## config.mk

```make
export PLATFORM = ihp-sg13g2
export DESIGN_NAME = axi4_lite_ctrl_arbiter_flat
export DESIGN_NICKNAME = d
export VERILOG_FILES = /design/src/rtl/axi4_lite_ctrl_arbiter_if.sv /design/src/rtl/axi4_lite_ctrl_arbiter.sv /design/src/flat_wrapper.sv
export SDC_FILE = /design/constraint.sdc
export NUM_CORES = 1
export LEC_CHECK = 0
export ABC_AREA = 1
export BUFFER_PORTS_ARGS = -buffer_cell sg13g2_buf_2
export CAP_MARGIN = 20
export CELL_PAD_IN_SITES_DETAIL_PLACEMENT = 0
export CELL_PAD_IN_SITES_GLOBAL_PLACEMENT = 1
export CORE_MARGIN = 25
export CORE_UTILIZATION = 40
export CTS_CLUSTER_SIZE = 4
export DETAILED_ROUTE_END_ITERATION = 10
export PLACE_DENSITY_LB_ADDON = 0.1
export SYNTH_ARGS = -nofsm -noshare
export SYNTH_HDL_FRONTEND = slang
export SYNTH_SLANG_ARGS = --single-unit
```

## constraint.sdc

```tcl
create_clock -name clk -period 6.5 [get_ports clk]
set_input_delay 1.3 -clock clk [delete_from_list [all_inputs] [get_ports clk]]
set_output_delay 1.3 -clock clk [all_outputs]
set_load 0.02 [all_outputs]
```

## src/rtl/axi4_lite_ctrl_arbiter_if.sv

```systemverilog
// Requester-side and AXI4-Lite-master-side signal bundle for the control-port arbiter.
// The arbiter takes the master modport; the environment takes the slave modport.
interface axi4_lite_ctrl_arbiter_if #(
    parameter int NUM_REQ = 4
);
    localparam int IW = $clog2(NUM_REQ);

    logic [NUM_REQ-1:0]    req_valid;
    logic [NUM_REQ-1:0]    req_write;
    logic [NUM_REQ*32-1:0] req_addr;
    logic [NUM_REQ*32-1:0] req_wdata;
    logic [NUM_REQ*4-1:0]  req_wstrb;
    logic [NUM_REQ-1:0]    req_done;
    logic [31:0]           req_rdata;
    logic [1:0]            req_resp;
    logic                  req_timeout;
    logic [31:0]           m_addr;
    logic [31:0]           m_wdata;
    logic [3:0]            m_wstrb;
    logic                  m_write_req;
    logic                  m_read_req;
    logic [31:0]           m_rdata;
    logic                  m_write_done;
    logic                  m_read_done;
    logic [1:0]            m_resp;
    logic                  busy;
    logic [IW-1:0]         grant_id;

    modport master (
        input  req_valid, req_write, req_addr, req_wdata, req_wstrb,
        output req_done, req_rdata, req_resp, req_timeout,
        output m_addr, m_wdata, m_wstrb, m_write_req, m_read_req,
        input  m_rdata, m_write_done, m_read_done, m_resp,
        output busy, grant_id
    );

    modport slave (
        output req_valid, req_write, req_addr, req_wdata, req_wstrb,
        input  req_done, req_rdata, req_resp, req_timeout,
        input  m_addr, m_wdata, m_wstrb, m_write_req, m_read_req,
        output m_rdata, m_write_done, m_read_done, m_resp,
        input  busy, grant_id
    );
endinterface

```

## src/rtl/axi4_lite_ctrl_arbiter.sv

```systemverilog
// Round-robin arbiter sharing one AXI4-Lite master control port between NUM_REQ requesters,
// with a watchdog that error-completes a hung request and drains the master afterwards.
module axi4_lite_ctrl_arbiter #(
    parameter int NUM_REQ        = 4,
    parameter int TIMEOUT_CYCLES = 256
) (
    input logic                       clk,
    input logic                       rst,
    axi4_lite_ctrl_arbiter_if.master  bus
);
    localparam int IW = $clog2(NUM_REQ);
    localparam logic [31:0] TLIM = (TIMEOUT_CYCLES > 0) ? 32'(TIMEOUT_CYCLES - 1) : 32'd0;

    typedef enum logic [2:0] {
        S_IDLE, S_ISSUE, S_WAIT, S_RESP, S_DRAIN
    } state_t;

    state_t      r_state, w_next;
    logic [IW-1:0] r_last, r_gid, w_pick;
    logic        w_found;
    logic        r_write;
    logic [31:0] r_addr, r_wdata, r_rdata, r_wdog;
    logic [3:0]  r_wstrb;
    logic [1:0]  r_resp;
    logic        r_to, r_drain;
    logic        w_match, w_expire, w_cap, w_tout;

    // Search starts just after the last grant so every requester gets a turn.
    always_comb begin
        w_found = 1'b0;
        w_pick  = r_last;
        for (int k = 1; k <= NUM_REQ; k++) begin
            automatic int idx = (int'(r_last) + k) % NUM_REQ;
            if (!w_found && bus.req_valid[idx]) begin
                w_found = 1'b1;
                w_pick  = IW'(idx);
            end
        end
    end

    assign w_match  = r_write ? bus.m_write_done : bus.m_read_done;
    assign w_expire = (TIMEOUT_CYCLES != 0) && ((r_wdog + 32'd1) >= TLIM);

    always_comb begin
        w_next = r_state;
        w_cap  = 1'b0;
        w_tout = 1'b0;
        unique case (r_state)
            S_IDLE:  if (w_found) w_next = S_ISSUE;
            S_ISSUE: begin
                if (w_match) begin
                    w_cap  = 1'b1;
                    w_next = S_RESP;
                end else begin
                    w_next = S_WAIT;
                end
            end
            S_WAIT: begin
                if (w_match) begin
                    w_cap  = 1'b1;
                    w_next = S_RESP;
                end else if (w_expire) begin
                    w_tout = 1'b1;
                    w_next = S_RESP;
                end
            end
            S_RESP:  w_next = r_drain ? S_DRAIN : S_IDLE;
            S_DRAIN: if (w_match) w_next = S_IDLE;
            default: w_next = S_IDLE;
        endcase
    end

    always_ff @(posedge clk) begin
        if (rst) begin
            r_state <= S_IDLE;
            r_last  <= IW'(NUM_REQ - 1);
            r_gid   <= '0;
            r_write <= 1'b0;
            r_addr  <= '0;
            r_wdata <= '0;
            r_wstrb <= '0;
            r_rdata <= '0;
            r_resp  <= '0;
            r_to    <= 1'b0;
            r_drain <= 1'b0;
            r_wdog  <= '0;
        end else begin
            r_state <= w_next;
            if (r_state == S_IDLE && w_found) begin
                r_gid   <= w_pick;
                r_last  <= w_pick;
                r_write <= bus.req_write[w_pick];
                r_addr  <= bus.req_addr[int'(w_pick)*32 +: 32];
                r_wdata <= bus.req_wdata[int'(w_pick)*32 +: 32];
                r_wstrb <= bus.req_wstrb[int'(w_pick)*4 +: 4];
            end
            if (r_state == S_ISSUE)
                r_wdog <= '0;
            else if (r_state == S_WAIT)
                r_wdog <= r_wdog + 32'd1;
            if (w_cap) begin
                r_rdata <= r_write ? 32'd0 : bus.m_rdata;
                r_resp  <= bus.m_resp;
                r_to    <= 1'b0;
                r_drain <= 1'b0;
            end
            if (w_tout) begin
                r_rdata <= '0;
                r_resp  <= 2'b10;
                r_to    <= 1'b1;
                r_drain <= 1'b1;
            end
        end
    end

    assign bus.m_write_req = (r_state == S_ISSUE) && r_write;
    assign bus.m_read_req  = (r_state == S_ISSUE) && !r_write;
    assign bus.m_addr      = r_addr;
    assign bus.m_wdata     = r_wdata;
    assign bus.m_wstrb     = r_wstrb;
    assign bus.req_done    = (r_state == S_RESP) ? (NUM_REQ'(1) << r_gid) : '0;
    assign bus.req_timeout = (r_state == S_RESP) && r_to;
    assign bus.req_rdata   = r_rdata;
    assign bus.req_resp    = r_resp;
    assign bus.busy        = (r_state != S_IDLE);
    assign bus.grant_id    = r_gid;
endmodule

```

## src/flat_wrapper.sv

```systemverilog
// flat-port wrapper written by rule: the top's interface ports become plain ports
module axi4_lite_ctrl_arbiter_flat 
#(
    parameter int NUM_REQ        = 4,
    parameter int TIMEOUT_CYCLES = 256
)
  (clk, rst, bus_req_valid, bus_req_write, bus_req_addr, bus_req_wdata, bus_req_wstrb, bus_req_done, bus_req_rdata, bus_req_resp, bus_req_timeout, bus_m_addr, bus_m_wdata, bus_m_wstrb, bus_m_write_req, bus_m_read_req, bus_m_rdata, bus_m_write_done, bus_m_read_done, bus_m_resp, bus_busy, bus_grant_id);
  axi4_lite_ctrl_arbiter_if #(.NUM_REQ(NUM_REQ)) bus_i ();
  input logic clk;
  input logic rst;
  input wire logic [$bits(bus_i.req_valid)-1:0] bus_req_valid;
  input wire logic [$bits(bus_i.req_write)-1:0] bus_req_write;
  input wire logic [$bits(bus_i.req_addr)-1:0] bus_req_addr;
  input wire logic [$bits(bus_i.req_wdata)-1:0] bus_req_wdata;
  input wire logic [$bits(bus_i.req_wstrb)-1:0] bus_req_wstrb;
  output wire logic [$bits(bus_i.req_done)-1:0] bus_req_done;
  output wire logic [$bits(bus_i.req_rdata)-1:0] bus_req_rdata;
  output wire logic [$bits(bus_i.req_resp)-1:0] bus_req_resp;
  output wire logic [$bits(bus_i.req_timeout)-1:0] bus_req_timeout;
  output wire logic [$bits(bus_i.m_addr)-1:0] bus_m_addr;
  output wire logic [$bits(bus_i.m_wdata)-1:0] bus_m_wdata;
  output wire logic [$bits(bus_i.m_wstrb)-1:0] bus_m_wstrb;
  output wire logic [$bits(bus_i.m_write_req)-1:0] bus_m_write_req;
  output wire logic [$bits(bus_i.m_read_req)-1:0] bus_m_read_req;
  input wire logic [$bits(bus_i.m_rdata)-1:0] bus_m_rdata;
  input wire logic [$bits(bus_i.m_write_done)-1:0] bus_m_write_done;
  input wire logic [$bits(bus_i.m_read_done)-1:0] bus_m_read_done;
  input wire logic [$bits(bus_i.m_resp)-1:0] bus_m_resp;
  output wire logic [$bits(bus_i.busy)-1:0] bus_busy;
  output wire logic [$bits(bus_i.grant_id)-1:0] bus_grant_id;
  assign bus_i.req_valid = bus_req_valid;
  assign bus_i.req_write = bus_req_write;
  assign bus_i.req_addr = bus_req_addr;
  assign bus_i.req_wdata = bus_req_wdata;
  assign bus_i.req_wstrb = bus_req_wstrb;
  assign bus_req_done = bus_i.req_done;
  assign bus_req_rdata = bus_i.req_rdata;
  assign bus_req_resp = bus_i.req_resp;
  assign bus_req_timeout = bus_i.req_timeout;
  assign bus_m_addr = bus_i.m_addr;
  assign bus_m_wdata = bus_i.m_wdata;
  assign bus_m_wstrb = bus_i.m_wstrb;
  assign bus_m_write_req = bus_i.m_write_req;
  assign bus_m_read_req = bus_i.m_read_req;
  assign bus_i.m_rdata = bus_m_rdata;
  assign bus_i.m_write_done = bus_m_write_done;
  assign bus_i.m_read_done = bus_m_read_done;
  assign bus_i.m_resp = bus_m_resp;
  assign bus_busy = bus_i.busy;
  assign bus_grant_id = bus_i.grant_id;
  axi4_lite_ctrl_arbiter #(.NUM_REQ(NUM_REQ), .TIMEOUT_CYCLES(TIMEOUT_CYCLES)) u_core (.clk(clk), .rst(rst), .bus(bus_i));
endmodule
```

==> results of run 1 <==
==> kinds of logic (layout without fill, tap and decap cells) <==
logic type	after synthesis	after routing	share of synthesized area
compound gates	341	341	0.205
xor+xnor	13	13	0.0115
buf+inv	235	761	0.0946
flops	143	143	0.428
mux	49	49	0.0543
other cells	1	143	0.000444
simple gates	379	379	0.206
==> where the power goes <==
group          switching [uW]  internal, uW
logic                    1350           926
clock network             325           736
registers                90.4          1530
total                    1770          3190
==> sequential cells by signal (all words and copies together), names as in the netlist <==
name / flops
u_core.bus.m_wstrb: 4
u_core.bus.grant_id: 2
u_core.bus.m_addr: 32
u_core.r_to: 1
u_core.bus.req_rdata: 32
u_core.r_state: 3
u_core.bus.req_resp: 2
u_core.r_wdog: 32
u_core.r_write: 1
u_core.r_last: 2
u_core.bus.m_wdata: 32
==> worst paths after layout <==
path                                                         endpoint  slack, ns  cells past startpoint
worst max-delay path            u_core.bus.req_rdata[28]$_SDFFE_PP0P_       2.98                     22
worst min-delay path                    u_core.r_wdog[6]$_SDFFE_PP0P_       0.30                      2
worst min register to register          u_core.r_wdog[6]$_SDFFE_PP0P_       0.30                      2
worst max register to register  u_core.bus.req_rdata[28]$_SDFFE_PP0P_       2.98                     22
==> area by class of cell <==
class	count	area share
inverters	148	0.0353
tie cells	143	0.0451
clock inverters	15	0.00355
clock buffers	49	0.0654
repair buffers	549	0.207
flip-flops and latches	143	0.305
multi-input cells	782	0.339
==> routing by layer <==
layer / routed length, um / share of wire / up-vias
Metal1: - / - / 5182
Metal4: 1260 / 0.024 / 0
Metal5: 0 / 0 / -
Metal2: 26100 / 0.51 / 4317
Metal3: 24100 / 0.47 / 153
==> cell usage in the layout, fill, tap and decap left out, types with 24 or more instances in the layout <==
cell type,Yosys,routed
inv_1,147,162
o21ai_1,75,75
nor2_1,88,88
nand3_1,36,36
nand2b_1,83,83
nor2b_2,31,31
nand2_1,52,52
buf_2,1,429
nor3_1,24,24
buf_8,4,33
a221oi_1,36,36
a22oi_1,33,33
tiehi,1,143
buf_1,81,120
dfrbpq_1,143,143
nor2b_1,34,34
mux2_1,49,49
a21oi_1,196,196
==> through the flow <==
stage	worst slack [ns]	utilization	total power (uW)
after floorplan	3.72	-	3170
after global placement	2.94	0.530	3880
after detailed placement	2.86	0.530	3900
after CTS	2.95	0.570	4980
after global routing	2.57	0.570	5300
final	2.98	0.570	4960
==> critical path, delay by kind of cell (launching register included) <==
kind          cells  cell delay, ns
simple gates     19            2.47
buf+inv           3            0.72
flops             1            0.21
==> results.md, run 1 <==
- Status: finished, violations left
- Failing checks: fanout limit
- Worst Hold Class: reg -> reg
- Most frequent cell after synthesis: a21oi_1
- Layout Cells excl Fill: 1829
- Slew margin rel.: 0.877
- Vias in the first global route: 10.1k
- Setup TNS: 0 ns
- Overflow left after global routing: 0
- Die ar.: 63600 um^2
- Tapcells: 0
- Cells after DPL: 1765
- Clk root buf: buf_8
- CTS tree: built
- Initial DRC count: 530
- Post-DR vias/cell: 5.28
- Vias: 9652
- Clock slew at reported path FFs: 0.03 ns
- Routability Congestion: 0.630
- IO Pins: 430
- Post-DP Area: 21400 um^2
- Most used cell, CP: nand2_2
- Final Hold Fails: 0
- Global-route wire length before repair: 74.5 mm
- Synth Warn #: 1
- Worst Setup SP: u_core.r_wdog[0]$_SDFFE_PP0P_
- Post-CTS setup buffers: 0
- Final setup viols: 0
- GR Util Metal2: 0.241
- PwrDens: between 200 and 250 nW/um^2
- Clock latency on the worst-skew pair: ~0.37 ns
- Final Cell Area: 23000 um^2
- WL/cell: 28.2 um
- Share of layout cells above drive strength 1: 0.289
- Period utilisation layout: 0.541
- Cell taking the most area after synthesis: dfrbpq_1
- Max Cap Violations: 0
- Hpwl dp: around 44 mm
- Initial antenna violation count: 0
- Post-CTS sizing: 0
- CTS Hold Bufs: 0
- Die extent in y: 252 um
- Metal3 Resource Use GR: 0.175
- Routed WL: 51.5 mm
- Multi-input gate area: approximately 8000 um^2
- Clock net sink count: 143
- Worst Setup Path Type: reg -> reg
- Slowest stage cell, crit path: nand4_1
- Max-fanout violation count: 1
- Port Buffer Count: 429
- Minimum clock period after layout: 3.52 ns
- Netlist Area Pre-Place: approximately 16000 um^2
- Worst EP arrival: 3.76 ns
- Max incr delay on CP: 0.28 ns
- Initial core utilization: 0.405
- Final ANT Viol Nets: 0
- Maximum VDD drop: 2830 uV
- Critical path required time: between 6 and 7 ns
- Max-slew violations: 0
- Largest cells by area after synthesis: dfrbpq_1, a21oi_1, mux2_1
- R2r startpoint: u_core.r_wdog[0]$_SDFFE_PP0P_
- RSZ-0062 raised after global routing: no
- Core area: between 40000 and 50000 um^2
- Commonest cells post-synth: a21oi_1, inv_1, dfrbpq_1
- Startpoint Class: flip-flop
- TritonCTS buffer count: just under 50
- Main flop type after synthesis: dfrbpq_1
- #FFs+latches synth: 143
- Clk_skew: 0.00902 ns
- Synth unique cells: 31
- Fmax: 0.284 GHz
- Initial DRT Pass Iterations: 5
- Worst hold path startpoint: u_core.r_wdog[6]$_SDFFE_PP0P_
- DRC viols: 0
- Nets: 2134
- Critical path, cell by cell: nand2_2 > nor2_2 > nand4_1 > nor3_2 > nand4_1 > nor3_2 > nand4_1 > nor3_2 > nand3_1 > nor2_2 > nand2_1 > nand2_1 > nand2_1 > nand2_2 > nor2_2 > nand2_2 > nand2_2 > nand2_2 > buf_1 > buf_1 > buf_1 > nor2b_2
- Crit path max fanout: 8
- Die Wd: 252 um
- Reg area: 7010 um^2
- Cells after Synth: 1161
- Synth top area share: 0.428
- Mean Syn Cell Area: about 14 um^2
- Lkg Pwr: 1.21 uW
- Actual slew at the worst max-slew pin: 0.310 ns
- Area grow syn2layout: 40.6%
- Largest net degree at the start of global routing: 17
- Layout filler cell count: 2384
- Metal4 usage: 0.00266
- Gr busiest metal: Metal2
- Ant diodes: 0
- Setup crit end kind: flip-flop
- Maximum root-to-sink buffer count: 3
- WHS: 0.300 ns
- Seq/Total Area, Yosys: 0.428
- Max H-tree Level: 5
- Site Rows: 53
- Gr usage total: 0.103
Note: power is estimated with default switching activity, not from simulation.
==> run 2: changes to the inputs <==
--- a/config.mk
+++ b/config.mk
@@ -11,7 +11,7 @@
 export CELL_PAD_IN_SITES_DETAIL_PLACEMENT = 0
 export CELL_PAD_IN_SITES_GLOBAL_PLACEMENT = 1
 export CORE_MARGIN = 25
-export CORE_UTILIZATION = 40
+export CORE_UTILIZATION = 37
 export CTS_CLUSTER_SIZE = 4
 export DETAILED_ROUTE_END_ITERATION = 10
 export PLACE_DENSITY_LB_ADDON = 0.1
==> constraint.sdc (replaced) <==
create_clock -name clk -period 3.6 [get_ports clk]
set_input_delay 0.72 -clock clk [delete_from_list [all_inputs] [get_ports clk]]
set_output_delay 0.72 -clock clk [all_outputs]
set_load 0.02 [all_outputs]
==> run 2 against run 1 <==
Net effect: the flow still finishes with violations (fanout limit); critical path depth shrank 4; non-clock buffer count is 1 higher; combinational power grew 82%; global-route usage is 0.49 points lower; utilization down 4.2 points; clock skew is 0.0014 ns lower; maximum frequency grew 19%; flip-flop and latch count unchanged; final cell count barely moved; clock power up 81%; first-iteration DRC count down 4.9%; largest power group unchanged.
==> results.md, run 2 (synthesis results as in run 1) <==
- Gr usage total: 0.0982
- Slew margin rel.: 0.845
- Die extent in y: between 200 and 300 um
- Most used cell, CP: nand2_2
- Setup TNS: 0 ns
- Clk_skew: 0.00763 ns
- Core area: between 40000 and 50000 um^2
- Routed WL: 52.1 mm
- R2r startpoint: u_core.r_wdog[3]$_SDFFE_PP0P_
- Maximum root-to-sink buffer count: 3
- Tapcells: 0
- Status: finished, violations left
- Max Cap Violations: 0
- Commonest non-fill, non-tap cell in the layout: buf_2
- Hold Path End: u_core.r_wdog[6]$_SDFFE_PP0P_
- Max-slew violations: 0
- Post-DR vias/cell: 5.26
- Worst hold path startpoint: u_core.r_wdog[6]$_SDFFE_PP0P_
- Worst r2r path cells: 18
- PwrDens: 392 nW/um^2
- Vias: around 9.6k
- Lkg Pwr: 1.40 uW
- WL/cell: 28.5 um
- Worst Hold Class: reg -> reg
- Crit path max fanout: 8
- Critical path, cell by cell: nand2_2 > nor2_2 > nand4_1 > nor3_2 > nand4_1 > nor3_2 > nand4_1 > nor3_2 > nand4_1 > xnor2_1 > nor2_1 > nand2_2 > nor2_2 > nand2_2 > nand2_2 > nand2_2 > buf_1 > nor2b_1
- Ant diodes: 0
- IO Pins: 430
- Die Wd: 260 um
- Maximum VDD drop: 9290 uV
- Setup crit end kind: flip-flop
- Failing checks: fanout limit
- Nets: 2135
- Clock latency on the worst-skew pair: approximately 0.37 ns
- CP bufs+invs: 1
- Final Hold Fails: 0
- Slowest stage cell, crit path: nand4_1
- Vias in the first global route: between 10k and 15k
- Routability Congestion: 0.634
- RSZ-0062 raised after global routing: no
- Cells after DPL: between 1.5k and 2k
- TritonCTS buffer count: slightly below 50
- Max-fanout violation count: 1
- CTS tree: built
- Die ar.: 67800 um^2
- Layout Cells excl Fill: ~1.8k
- Initial DRT Pass Iterations: 4
- Clock net sink count: 143
- Clk root buf: buf_8
- Max H-tree Level: 5
- Initial core utilization: 0.375
- Clock slew at reported path FFs: about 0.02 ns
- Hold path cells: 2
- R2r setup slk: between 0.6 and 0.7 ns
- Max incr delay on CP: 0.25 ns
- Delay-heaviest family, CP: simple AND/OR/NAND/NOR gates
- Critical path required time: 3.84 ns
- Period utilisation layout: 0.822
- Share of layout cells above drive strength 1: 0.289
- Startpoint Class: flip-flop
- Overflow left after global routing: 0
- Worst EP arrival: 3.20 ns
- DRC viols: 0
- Largest net degree at the start of global routing: 17
- CTS Hold Bufs: 0
- Post-CTS setup buffers: 0
- Site Rows: 55
- Highest-count cells in the layout ignoring fill and taps: buf_2, a21oi_1, inv_1, dfrbpq_1, tiehi
- Initial DRC count: slightly above 500
- Worst Setup Path Type: reg -> reg
- Port Buffer Count: 429
- Final ANT Viol Nets: 0
- Area grow syn2layout: 40.7%
- Post-CTS sizing: 0
- Final setup viols: 0
- Layout filler cell count: 2659
- Actual slew at the worst max-slew pin: 0.389 ns
- Initial antenna violation count: 0
- Global-route wire length before repair: approximately 75 mm
- FF-to-FF End: u_core.bus.req_rdata[0]$_SDFFE_PP0P_
- Fmax: 0.338 GHz
- Minimum clock period after layout: 2.96 ns
- Hpwl dp: 44.4 mm
-- run 2: cell count changes in the layout (fill, tap and decap cells not counted) --
cell / previous run / this run
buf_2: 429 / 430
-- run 2: how the worst max path moves through the flow --
stage	depth (start not counted)	to	from
after floorplan	19	u_core.bus.req_resp[0]$_SDFFE_PP0P_	u_core.r_wdog[3]$_SDFFE_PP0P_
after global placement	17	u_core.bus.m_wdata[10]$_SDFFE_PP0P_	bus_req_valid[0]
after detailed placement	16	u_core.bus.m_addr[22]$_SDFFE_PP0P_	bus_req_valid[0]
after CTS	18	u_core.bus.req_rdata[0]$_SDFFE_PP0P_	u_core.r_wdog[0]$_SDFFE_PP0P_
after global routing	18	u_core.bus.req_rdata[0]$_SDFFE_PP0P_	u_core.r_wdog[1]$_SDFFE_PP0P_
final	18	u_core.bus.req_rdata[0]$_SDFFE_PP0P_	u_core.r_wdog[3]$_SDFFE_PP0P_
-- run 2: area by class of cell --
class                   count  area [um^2]  share of cell area
clock buffers              49         1500              0.0654
clock inverters            15         81.6             0.00355
inverters                 148          811              0.0352
multi-input cells         782         7800               0.339
flip-flops and latches    143         7010               0.304
tie cells                 143         1040              0.0451
repair buffers            550         4770               0.207
-- run 2: report_power, final --
group          internal, uW  switching, uW
clock                  1330            593
combinational          1670           2490
sequential             2760            168
total                  5770           3250
-- run 2: tightest hold or removal path: cells and delay by family, from the launching register on --
| family | cells | cell delay [ns] |
|---|---|---|
| AO/OA/AOI/OAI | 1 | 0.05 |
| buffers and inverters | 1 | 0.03 |
| flip-flops | 1 | 0.18 |
-- run 2: layer usage --
layer / routed length (um) / GRT usage
Metal2: 26600 / 0.228
Metal3: 24800 / 0.170
Metal4: 689 / 0
Metal5: 0 / 0
-- run 2: through the flow --
stage / hold slack [ns] / area, um^2 / utilization / worst slack (ns) / power, uW
after floorplan: 0.275 / 17400 / - / 1.19 / 5730
after global placement: 0.295 / 21400 / 0.491 / 0.646 / 7070
after detailed placement: 0.298 / 21400 / 0.491 / 0.610 / 7100
after CTS: 0.304 / 23000 / 0.528 / 0.607 / 9050
after global routing: 0.324 / 23000 / 0.528 / 0.199 / 9620
final: 0.300 / 23000 / 0.528 / 0.641 / 9020
==> run 3: changes to the inputs <==
==> constraint.sdc (replaced) <==
create_clock -name clk -period 2.8 [get_ports clk]
set_input_delay 0.56 -clock clk [delete_from_list [all_inputs] [get_ports clk]]
set_output_delay 0.56 -clock clk [all_outputs]
set_load 0.02 [all_outputs]
==> run 3 against run 2 <==
Net effect: critical path type unchanged; worst hold slack worse by 0.0030 ns; power up 30%; global-route usage about the same; routed wire length down 0.61%; flip-flop and latch count unchanged; maximum frequency up 19%; the run still ends with fanout limit unresolved; largest power group unchanged.
==> results.md, run 3 (synthesis results as in run 1) <==
- Status: finished, violations left
- Failing checks: fanout limit
- Core area: 43600 um^2
- Routability Congestion: ~0.63
- Slew margin rel.: 0.829
- Initial DRC count: 433
- Vias: 9580
- Design Power: 11700 uW
- Highest-count cells in the layout ignoring fill and taps: buf_2, a21oi_1, inv_1, dfrbpq_1, tiehi
- CTS Hold Bufs: 0
- Largest net degree at the start of global routing: 17
- Gr usage total: 0.0977
- Period utilisation layout: 0.888
- Minimum clock period after layout: 2.49 ns
- Clk_skew: 0.00776 ns
- WL/cell: 28.1 um
- P_sw: 4220 uW
- R2r setup slk: 0.31 ns
- Worst Hold Class: reg -> reg
- FF-to-FF End: u_core.bus.req_rdata[2]$_SDFFE_PP0P_
- Hold path cells: 2
- Site Rows: 55
- Initial DRT Pass Iterations: 5
- Layout filler cell count: 2678
- Initial antenna violation count: 0
- IO Pins: 430
- Die ar.: 67800 um^2
- Routed WL: 51.8 mm
- Nets: 2150
- Worst r2r path cells: 22
- Clk root buf: buf_8
- Max H-tree Level: 5
- Max-slew violations: 0
- Critical path required time: 3.05 ns
- Global-route wire length before repair: 74.7 mm
- Setup crit end kind: flip-flop
- Internal power: 7480 uW
- Ant diodes: 0
- Worst hold path startpoint: u_core.r_wdog[6]$_SDFFE_PP0P_
- TritonCTS buffer count: 49
- Initial core utilization: 0.375
- Overflow left after global routing: 0
- Clock slew at reported path FFs: 0.02 ns
- Hold Path End: u_core.r_wdog[6]$_SDFFE_PP0P_
- PwrDens: 505 nW/um^2
- Layout Cells excl Fill: 1845
- Final ANT Viol Nets: 0
- Combinational share of power: 0.467
- Post-DR vias/cell: 5.19
- Clock latency on the worst-skew pair: 0.37 ns
- Share of layout cells above drive strength 1: 0.296
- Worst Setup Path Type: reg -> reg
- Max Cap Violations: 0
- Die extent in y: 260 um
- Crit path max fanout: 8
- R2r startpoint: u_core.r_wdog[3]$_SDFFE_PP0P_
- Vias in the first global route: 10.2k
- Final setup viols: 0
- Max-fanout violation count: 1
- Clock net sink count: 143
- Maximum root-to-sink buffer count: 3
- Maximum VDD drop: 7030 uV
- Final Hold Fails: 0
- Tapcells: 0
- Port Buffer Count: 429
- Actual slew at the worst max-slew pin: 0.430 ns
- DRC viols: 0
- Setup TNS: 0 ns
- Clock share of power: 0.211
- Seq pwr share: 0.322
- Die Wd: 260 um
- Startpoint Class: flip-flop
- Hpwl dp: 44.4 mm
- Cells after DPL: 1775
- Switching part of the total: 0.361
- Fmax: 0.402 GHz
- Commonest non-fill, non-tap cell in the layout: buf_2
- Lkg Pwr: 1.39 uW
- Area grow syn2layout: 41.6%
- CTS tree: built
- Worst EP arrival: 2.74 ns
-- run 3: cell types whose count changed in the layout (fill, tap and decap cells not counted), sizes merged --
cell	previous run	this run
buf	599	614
-- run 3: timing repair --
action | in CTS | in global routing
resized for setup | 0 | 4
hold endpoints to repair | 0 | 0
setup endpoints to repair | 0 | 30
setup buffers | 0 | 6
-- run 3: per-layer routing --
metal   vias to the layer above  routed length [um]  track usage
Metal1                     5210                   -            -
Metal3                      115               24400        0.170
Metal5                        -                   0            0
Metal4                        0                1140      0.00315
Metal2                     4255               26200        0.223
-- run 3: how the worst max path moves through the flow --
stage / startpoint / end / slack [ns] / cells past startpoint
floorplan: u_core.r_wdog[3]$_SDFFE_PP0P_ / u_core.bus.req_resp[0]$_SDFFE_PP0P_ / 0.39 / 19
global placement: u_core.r_wdog[3]$_SDFFE_PP0P_ / u_core.bus.req_rdata[19]$_SDFFE_PP0P_ / 0.20 / 21
global route: u_core.r_wdog[3]$_SDFFE_PP0P_ / u_core.bus.req_rdata[15]$_SDFFE_PP0P_ / -0.02 / 20
detailed placement: u_core.r_wdog[3]$_SDFFE_PP0P_ / u_core.bus.req_rdata[15]$_SDFFE_PP0P_ / 0.15 / 21
CTS: u_core.r_wdog[3]$_SDFFE_PP0P_ / u_core.bus.req_rdata[15]$_SDFFE_PP0P_ / 0.14 / 19
finish: u_core.r_wdog[3]$_SDFFE_PP0P_ / u_core.bus.req_rdata[2]$_SDFFE_PP0P_ / 0.31 / 22
-- run 3: layout make-up --
class / count / area [um^2] / share of cell area
Multi-Input combinational cell: 782 / 7810 / 0.337
Sequential cell: 143 / 7010 / 0.302
Timing Repair Buffer: 565 / 4930 / 0.213
Clock buffer: 49 / 1500 / 0.0649
Tie cell: 143 / 1040 / 0.0448
Inverter: 148 / 811 / 0.0350
Clock inverter: 15 / 81.6 / 0.00352
-- run 3: critical path, cell delays in order, from the launching register on --
cell      delay, ns
dfrbpq_1       0.20
nand2_2        0.08
nor2_2         0.08
nand4_1        0.19
nor3_2         0.12
nand4_1        0.15
buf_2          0.12
nor3_2         0.08
buf_1          0.14
nand2_1        0.08
xnor2_1        0.11
nor2_1         0.07
nand2_1        0.06
nor2_1         0.07
nand2_1        0.06
nor3_1         0.13
nand3_1        0.13
nor2b_2        0.08
nand2_2        0.06
nand2_2        0.05
nand2_2        0.13
buf_4          0.15
nor2b_1        0.05
-- run 3: power by group through the flow --
stage          registers [uW]  logic [uW]  clock network, uW
5_1_grt                  3820        6070               2590
3_3_place_gp             3790        5440                  0
3_5_place_dp             3800        5460                  0
6_report                 3770        5460               2460
4_1_cts                  3780        5480               2490
2_1_floorplan            3970        3400                  0
-- run 3: metrics by stage --
step                hold slack (ns)  worst slack (ns)  instance area [um^2]   util
finish                        0.297             0.314                 23200  0.531
global route                  0.322           -0.0201                 23200  0.531
CTS                           0.300             0.141                 23100  0.530
detailed placement            0.294             0.150                 21500  0.494
global placement              0.290             0.195                 21500  0.494
floorplan                     0.275             0.387                 17400      -
